--- src/rtl/rf_ctrl_pkg.sv ---
// Shared types and constants for the register-file control stage.
package rf_ctrl_pkg;

  localparam int unsigned DataW  = 4;
  localparam int unsigned AddrW  = 3;
  localparam int unsigned InstrW = 12;

  // Instruction field positions: {opcode, dst, src1, src2}; LDI reuses the low nibble as imm.
  localparam int unsigned OpMsb   = 11;
  localparam int unsigned OpLsb   = 9;
  localparam int unsigned DstMsb  = 8;
  localparam int unsigned DstLsb  = 6;
  localparam int unsigned Src1Msb = 5;
  localparam int unsigned Src1Lsb = 3;
  localparam int unsigned Src2Msb = 2;
  localparam int unsigned Src2Lsb = 0;
  localparam int unsigned ImmMsb  = 3;
  localparam int unsigned ImmLsb  = 0;

  typedef enum logic [2:0] {
    OpAdd  = 3'b000,
    OpSub  = 3'b001,
    OpAnd  = 3'b010,
    OpOr   = 3'b011,
    OpXor  = 3'b100,
    OpLdi  = 3'b101,
    OpNop  = 3'b110,
    OpHalt = 3'b111
  } opcode_e;

  typedef enum logic [2:0] {
    StIdle = 3'd0,
    StRead = 3'd1,
    StExec = 3'd2,
    StWb   = 3'd3,
    StHalt = 3'd4
  } state_e;

  // Opcodes that read two registers and go through the ALU.
  function automatic logic is_alu_op(opcode_e op);
    return (op == OpAdd) || (op == OpSub) || (op == OpAnd) || (op == OpOr) || (op == OpXor);
  endfunction

endpackage

--- src/rtl/alu4.sv ---
// Combinational 4-bit ALU: ADD/SUB report carry/borrow, logic ops clear carry.
module alu4
  import rf_ctrl_pkg::*;
(
  input  logic [DataW-1:0] a,
  input  logic [DataW-1:0] b,
  input  opcode_e          op,
  output logic [DataW-1:0] result,
  output logic             carry
);

  logic [DataW:0] w_wide;

  // One extra bit holds carry for ADD and borrow for SUB (a < b wraps into the top bit).
  always_comb begin
    w_wide = '0;
    case (op)
      OpAdd:   w_wide = {1'b0, a} + {1'b0, b};
      OpSub:   w_wide = {1'b0, a} - {1'b0, b};
      OpAnd:   w_wide = {1'b0, a & b};
      OpOr:    w_wide = {1'b0, a | b};
      OpXor:   w_wide = {1'b0, a ^ b};
      default: w_wide = '0;
    endcase
  end

  assign result = w_wide[DataW-1:0];
  assign carry  = w_wide[DataW];

endmodule

--- src/rtl/rf_controller.sv ---
// Multi-cycle control stage sequencing reads, ALU execution and writeback for an 8x4 register file.
module rf_controller
  import rf_ctrl_pkg::*;
#(
  parameter int unsigned DATA_W = DataW,
  parameter int unsigned ADDR_W = AddrW
) (
  input  logic              clk,
  input  logic              reset,
  input  logic              instr_valid,
  input  logic [11:0]       instr,
  output logic              instr_ready,
  output logic [ADDR_W-1:0] RF_ad1,
  output logic [ADDR_W-1:0] RF_ad2,
  output logic [ADDR_W-1:0] RF_wad,
  output logic              RF_we,
  output logic [DATA_W-1:0] RF_wd,
  input  logic [DATA_W-1:0] RF_d1,
  input  logic [DATA_W-1:0] RF_d2,
  output logic              done,
  output logic              halted,
  output logic              zero_flag,
  output logic              carry_flag,
  output logic [7:0]        instr_count
);

  state_e            r_state;
  state_e            w_state_next;
  opcode_e           r_op;
  logic [ADDR_W-1:0] r_ad1;
  logic [ADDR_W-1:0] r_ad2;
  logic [ADDR_W-1:0] r_wad;
  logic [DATA_W-1:0] r_result;
  logic              r_zero;
  logic              r_carry;
  logic [7:0]        r_count;

  opcode_e           w_in_op;
  logic              w_accept;
  logic [DATA_W-1:0] w_alu_result;
  logic              w_alu_carry;

  assign w_in_op  = opcode_e'(instr[OpMsb:OpLsb]);
  assign w_accept = instr_valid && (r_state == StIdle);

  alu4 u_alu4 (
    .a      (RF_d1),
    .b      (RF_d2),
    .op     (r_op),
    .result (w_alu_result),
    .carry  (w_alu_carry)
  );

  // State register; reset abandons any in-flight instruction.
  always_ff @(posedge clk or negedge reset) begin
    if (!reset) r_state <= StIdle;
    else        r_state <= w_state_next;
  end

  // Next-state decode; HALT is terminal until reset.
  always_comb begin
    w_state_next = r_state;
    case (r_state)
      StIdle: begin
        if (instr_valid) begin
          if (is_alu_op(w_in_op))    w_state_next = StRead;
          else if (w_in_op == OpHalt) w_state_next = StHalt;
          else                        w_state_next = StWb;
        end
      end
      StRead:  w_state_next = StExec;
      StExec:  w_state_next = StWb;
      StWb:    w_state_next = StIdle;
      StHalt:  w_state_next = StHalt;
      default: w_state_next = StIdle;
    endcase
  end

  // Moore outputs decoded from registered state only, so reset drops RF_we asynchronously.
  always_comb begin
    instr_ready = (r_state == StIdle);
    done        = (r_state == StWb);
    halted      = (r_state == StHalt);
    RF_we       = (r_state == StWb) && (r_op != OpNop);
  end

  // Instruction capture at accept, plus result/flag registration at the end of EXEC.
  always_ff @(posedge clk or negedge reset) begin
    if (!reset) begin
      r_op     <= OpNop;
      r_ad1    <= '0;
      r_ad2    <= '0;
      r_wad    <= '0;
      r_result <= '0;
      r_zero   <= 1'b0;
      r_carry  <= 1'b0;
    end else begin
      if (w_accept && (w_in_op != OpHalt)) begin
        r_op  <= w_in_op;
        r_wad <= instr[DstMsb:DstLsb];
        if (is_alu_op(w_in_op)) begin
          r_ad1 <= instr[Src1Msb:Src1Lsb];
          r_ad2 <= instr[Src2Msb:Src2Lsb];
        end
        // LDI bypasses the ALU; its immediate is the writeback value.
        if (w_in_op == OpLdi) r_result <= instr[ImmMsb:ImmLsb];
      end
      if (r_state == StExec) begin
        r_result <= w_alu_result;
        r_zero   <= (w_alu_result == '0);
        r_carry  <= w_alu_carry;
      end
    end
  end

  // Retired-instruction counter; wraps naturally at 8 bits.
  always_ff @(posedge clk or negedge reset) begin
    if (!reset)                r_count <= '0;
    else if (r_state == StWb)  r_count <= r_count + 8'd1;
  end

  assign RF_ad1      = r_ad1;
  assign RF_ad2      = r_ad2;
  assign RF_wad      = r_wad;
  assign RF_wd       = r_result;
  assign zero_flag   = r_zero;
  assign carry_flag  = r_carry;
  assign instr_count = r_count;

endmodule

--- config.mk ---
export PLATFORM = asap7
export DESIGN_NAME = rf_controller
export DESIGN_NICKNAME = d
export VERILOG_FILES = /design/src/rtl/rf_ctrl_pkg.sv /design/src/rtl/alu4.sv /design/src/rtl/rf_controller.sv
export SDC_FILE = /design/constraint.sdc
export NUM_CORES = 1
export LEC_CHECK = 0
export BUFFER_PORTS_ARGS = -buffer_cell BUFx2_ASAP7_75t_R
export CAP_MARGIN = 5
export CORE_MARGIN = 1.2
export CORE_UTILIZATION = 40
export CORNER = TC
export DETAILED_ROUTE_END_ITERATION = 12
export PLACE_DENSITY_LB_ADDON = 0.25
export SETUP_SLACK_MARGIN = 2.0
export SLEW_MARGIN = 20
export SYNTH_ARGS = -nofsm -noshare
export SYNTH_HDL_FRONTEND = slang
export SYNTH_SLANG_ARGS = --single-unit
--- constraint.sdc ---
# times in ps, capacitances in fF
create_clock -name clk -period 1040 [get_ports clk]
set_input_delay 260 -clock clk [delete_from_list [all_inputs] [get_ports clk]]
set_output_delay 260 -clock clk [all_outputs]
set_load 0.5 [all_outputs]
==> results of run 1 <==
placed cells by master, fill, tap and decap left out, types with 8 or more instances in the layout:
cell type,count
AND2x2,16
AO21x1,15
BUFx2,54
DFFASRHQNx1,29
INVx1,36
NAND2x1,14
NOR2x1,8
OA21x2,16
OR3x1,13
TIEHIx1,29
XNOR2x2,10
worst min path at each step:
stage,from,to,slack (ps),depth (start not counted)
global route,zero_flag,zero_flag,69,2
finish,zero_flag,zero_flag,67,2
CTS,zero_flag,zero_flag,67,2
global placement,zero_flag,zero_flag,69,2
detailed placement,zero_flag,zero_flag,69,2
floorplan,zero_flag,zero_flag,67,2
Yosys cell counts, drive strengths merged, types with 2 or more instances:
master | count | share of area
NOR2 | 9 | 0.028
OR3 | 13 | 0.038
AND3 | 5 | 0.019
AND4 | 5 | 0.017
XNOR2 | 10 | 0.053
AND2 | 16 | 0.046
MAJ | 4 | 0.017
NAND2 | 14 | 0.040
NAND3 | 2 | 0.011
BUF | 10 | 0.036
DFFASRHQN | 29 | 0.36
INV | 37 | 0.054
OA211 | 7 | 0.027
AO221 | 5 | 0.024
OR2 | 6 | 0.017
OA21 | 16 | 0.054
AO211 | 2 | 0.015
AOI21 | 3 | 0.012
OAI21 | 6 | 0.023
XOR2 | 2 | 0.011
AO21 | 15 | 0.043
AO32 | 3 | 0.012
worst min-delay path: stages (launching register included):
cell,delay (ps)
DFFASRHQNx1,56
INVx1,10
AO32x1,20
metal layers:
layer	global-route usage	vias to the layer above	routed length, um
M7	0	-	0
M6	0	0	0
M5	0.0284	0	34
M4	0.0193	31	50
M3	0.112	130	272
M2	0.142	1247	240
M1	-	883	-
through the flow:
step | power [mW] | worst slack [ps] | hold WS, ps | cells | util
2_1_floorplan | 0.153 | 535 | 67.2 | 256 | -
3_3_place_gp | 0.173 | 512 | 68.7 | 357 | 0.495
3_5_place_dp | 0.174 | 509 | 68.7 | 357 | 0.495
4_1_cts | 0.194 | 528 | 67.3 | 364 | 0.504
5_1_grt | 0.202 | 515 | 69.4 | 364 | 0.504
6_report | 0.193 | 532 | 67.3 | 364 | 0.504
registers in the layout, summed over array words and instances, names as in the netlist:
register,cells
r_state,3
r_op,3
RF_ad2,3
instr_count,8
RF_ad1,3
RF_wad,3
carry_flag,1
zero_flag,1
RF_wd,4
cell families (layout without fill, tap and decap cells):
kind of cell    count (synthesis)  after routing  share of synthesized area
flops                          29             29                      0.363
buf+inv                        47             93                     0.0896
other cells                     1             29                    0.00145
fa+ha+maj                       5              5                     0.0241
xor+xnor                       12             12                     0.0636
simple gates                   74             74                      0.232
compound gates                 60             60                      0.226
final cells by class:
cell class,instances,area share
Multi-Input combinational cell,151,0.453
Sequential cell,29,0.302
Timing Repair Buffer,49,0.0980
Tap cell,62,0.0496
Inverter,37,0.0448
Tie cell,29,0.0348
Clock buffer,6,0.0156
Clock inverter,1,0.00200
report_power, final:
group	leakage [nW]	internal, mW	switching (mW)
Combinational	18.4	0.0581	0.0476
Sequential	5.02	0.0514	0.0147
Clock	0.725	0.00930	0.0118
==> run_results.csv, run 1 <==
group,metric,value,unit
yosys,synthArstFlopShare,1.00,
final_layout,diodes,0,
grt,grt_pass1_vias,2044,
yosys,ys_seq_elements,29,
route,drc,0,
timing,fin_crit_sh,0.488,
floorplanning,ios,50,
flow_run,maxCapViolCount,0,
final_layout,drive_gt1_frac,0.407,
grt,grt_usage,0.0614,
route,first_iter_violations,72,
final_layout,syn_to_final_growth,20.4,%
clock_network,cts_buffers,5,
grt,overflow,0,
floorplanning,core-area,72.3,um2
clock_network,cts.sinks,29,
timing,period_minus_slack,508,ps
clock_network,cts-resized-gates,0,
grt,grt_max_degree,30,
setup_path,crit_start,"r_op[2]",
clock_network,clk_pin_slew,29,ps
timing,fmaxAchievable,1970,MHz
timing,grt_setup_unrepaired,"false",
setup_path,crit_end,"RF_we",
place,gp_congestion,0.546,
route,vias_per_cell,6.29,
clock_network,clk_latency,50,ps
timing,hold_viol,0,
place,numPortBuffers,49,
timing,final-setup-viol-count,0,
timing,tightest_slew,132,ps
clock_network,clock-root-buffer,"BUFx2",
yosys,synth_area,30.3,um2
yosys,ys_seq_area_frac,0.363,
run_status,status,"completed",
setup_path,arrival,248,ps
route,wire_per_inst,1.64,um
timing,slew_viol_final,0,
route,dr.pass1.iters,2,
clock_network,cts_max_path_buffers,2,
route,ant_nets,0,
floorplanning,num_rows,31,
place,dpl_cell_area,35.8,um2
setup_path,rrSetupSlack,641,ps
route,wirelength,598,um
setup_path,crit_family,"flip-flops",
setup_path,crit_cells,4,
setup_path,critPathSlowestCell,"DFFASRHQNx1",
setup_path,r2r-start,"r_op[2]",
yosys,ys.flop_type,"DFFASRHQNx1",
yosys,synthCells,228,
final_layout,final_area,36.4,um2
power,ir_worst_vdd,1020,uV
place,hpwlAfterDp,472,um
timing,fin_setup_tns,0,ps
setup_path,required,780,ps
setup_path,crit_chain,"INVx1, AND3x1, NOR2x1, BUFx2",
yosys,yosys.cell_types.count,38,
floorplanning,die_h,11.1,um
final_layout,fillers,434,
timing,slew_headroom,0.587,
floorplanning,fp.dieW,11.1,um
final_layout,multi_input_area,16.5,um2
final_layout,fin_nets,326,
timing,skew,3.86,ps
setup_path,crit_path_start_kind,"flop",
setup_path,path_max_fanout,9,
clock_network,postCtsSetupBuffers,0,
worst_hold_path,hold_class,"flop to flop",
setup_path,worstSetupEndpointType,"output port",
floorplanning,initial_core_util,0.419,
clock_network,tritoncts,"built",
clock_network,postCtsHoldBufs,0,
grt,grt_pass1_wl,985,um
power,p_leak,24.2,nW
clock_network,cts_htree_levels,2,
yosys,yosys_warnings,1,
yosys,avgSynthCellArea,0.133,um2
setup_path,reg2reg_to,"zero_flag",
setup_path,ff2ff_path_depth,8,
setup_path,cpPeakStageDelay,93,ps
floorplanning,dieArea,123,um2
power,power_density,5290,nW/um2
final_layout,seqCellArea,11.0,um2
setup_path,path_class,"flop to output port",
route,vias,2291,
setup_path,path_buf_inv,2,
No activity file was read; power rests on OpenSTA's default activity.
==> inputs of run 2 (changes only) <==
==> constraint.sdc (replaced) <==
# times in ps, capacitances in fF
create_clock -name clk -period 500 [get_ports clk]
set_input_delay 125 -clock clk [delete_from_list [all_inputs] [get_ports clk]]
set_output_delay 125 -clock clk [all_outputs]
set_load 0.5 [all_outputs]
==> run 2 against run 1 <==
  * Combinational power rose by 110%
  * Sequential power grew 110%
  * Cell area about the same
  * Sequential share of layout area is essentially flat
  * Flip-flop and latch count unchanged
  * Total power is 110% higher
  * Cell count unchanged
  * Core utilization about the same
  * Non-clock buffer count unchanged
  * Clock power increased by 95%
  * Register-to-register slack lost 530 ps
  * Highest routed layer unchanged
==> run_results.csv, run 2 (synthesized netlist as in run 1, its figures left out) <==
group,metric,value,unit
grt,grt_usage,0.0605,
timing,final-setup-viol-count,0,
clock_network,postCtsHoldBufs,0,
clock_network,postCtsSetupBuffers,0,
final_layout,postLayoutCoreUtil,0.503,
final_layout,final_common_cell,"BUFx2",
clock_network,clock-root-buffer,"BUFx2",
timing,hold_viol,0,
clock_network,tritoncts,"built",
place,numPortBuffers,49,
final_layout,seqCellArea,11.0,um2
place,dpl_cell_area,35.8,um2
timing,fin_crit_sh,0.781,
timing,setup_slack,109,ps
route,maxUsedRoutingLayer,"M5",
floorplanning,ios,50,
place,place_worst_setup_slack,106,ps
grt,grt_max_degree,30,
final_layout,diodes,0,
final_layout,largest_reg_flops,8,
timing,tightest_slew,128,ps
setup_path,path_class,"flop to flop",
worst_hold_path,hold_start,"zero_flag",
power,internal_power,0.247,mW
power,switching_share,0.381,
flow_run,maxCapViolCount,0,
grt,grt_pass1_wl,977,um
clock_network,clk_pin_slew,29,ps
timing,grt_setup_unrepaired,"false",
route,ant_nets,0,
floorplanning,core-area,72.3,um2
setup_path,r2r-start,"r_op[2]",
clock_network,cts_buffers,5,
timing,slew_viol_final,0,
grt,grt_pass1_vias,2117,
power,p_leak,24.1,nW
worst_hold_path,hold_class,"flop to flop",
place,dp.cells,357,
route,wirelength,585,um
clock_network,cts_max_path_buffers,2,
floorplanning,fp.dieW,11.1,um
power,seq_power_share,0.344,
final_layout,fin_cells,364,
final_layout,fillers,443,
route,wl_m4,43,um
setup_path,crit_start,"r_op[2]",
place,hpwlAfterDp,466,um
clock_network,cts-resized-gates,0,
floorplanning,num_rows,31,
route,vias_per_cell,6.17,
power,clkPwrFrac,0.103,
route,dr.pass1.iters,2,
final_layout,syn_to_final_growth,20.3,%
clock_network,cts_htree_levels,2,
grt,overflow,0,
final_layout,final_area,36.4,um2
clock_network,cts.sinks,29,
final_layout,mostFrequentLayoutCells,"BUFx2 (55), INVx1 (36), DFFASRHQNx1 (29), TIEHIx1 (29)",
timing,skew,4.05,ps
setup_path,crit_path_start_kind,"flop",
setup_path,path_max_fanout,9,
floorplanning,initial_core_util,0.419,
clock_network,clk_latency,49,ps
setup_path,worstSetupEndpointType,"flop",
run_status,status,"completed",
route,wl_m3,264,um
final_layout,multi_input_area,16.5,um2
power,ir_worst_vdd,2510,uV
route,vias,2247,
setup_path,rrSetupSlack,109,ps
timing,slew_headroom,0.599,
timing,fmaxAchievable,2560,MHz
power,comb_power_share,0.553,
final_layout,drive_gt1_frac,0.407,
power,power_density,10900,nW/um2
setup_path,arrival,424,ps
setup_path,required,533,ps
floorplanning,dieArea,123,um2
place,gp_congestion,0.536,
floorplanning,die_h,11.1,um
route,drc,0,
route,first_iter_violations,73,
route,wire_per_inst,1.61,um
timing,fin_setup_tns,0,ps
final_layout,fin_nets,326,
route,wl_m2,246,um
power,switchingPower,0.152,mW
timing,period_minus_slack,391,ps
==> run 2: changes by cell type in the layout (fill, tap and decap cells not counted), sizes merged <==
cell / before / now
INV: 38 / 37
BUF: 55 / 56
==> run 2: worst paths after layout <==
path	to	cells past startpoint
min	zero_flag	2
max reg2reg	zero_flag	8
max	zero_flag	8
min reg2reg	zero_flag	2
max in group asynchronous	r_op[1]	1
min in group asynchronous	instr_count[1]	1
==> run 2: power groups by stage <==
stage	logic [mW]	registers, mW	clock network [mW]
after floorplan	0.189	0.129	0
after global placement	0.220	0.139	0
after detailed placement	0.222	0.139	0
after CTS	0.222	0.137	0.0414
after global routing	0.234	0.140	0.0440
final	0.220	0.137	0.0411
==> run 2: routing by layer <==
metal	vias up	GRT usage
M5	0	0.0281
M2	1215	0.140
M3	121	0.109
M1	883	-
M6	0	0
M4	28	0.0199
M7	-	0
==> run 2: final cells by class <==
| class | count | share of cell area |
|---|---|---|
| tie | 29 | 0.0348 |
| inverter | 37 | 0.0449 |
| multi-input combinational | 151 | 0.454 |
| clock buffer | 7 | 0.0168 |
| timing repair buffer | 49 | 0.0981 |
| tap | 62 | 0.0497 |
| sequential | 29 | 0.302 |
==> run 2: critical path, stage by stage (launching register included) <==
cell and delay [ps]:
DFFASRHQNx1 90, NAND2x1 55, OA21x2 37, XNOR2x2 39
FAx1 32, XNOR2x2 44, XNOR2x2 29, OA211x2 25
AO32x1 24
==> run 2: per-stage QoR <==
stage	power (mW)	hold WS, ps
finish	0.398	67.8
global route	0.418	68.5
CTS	0.401	67.7
detailed placement	0.361	68.8
global placement	0.359	68.7
floorplan	0.317	67.2
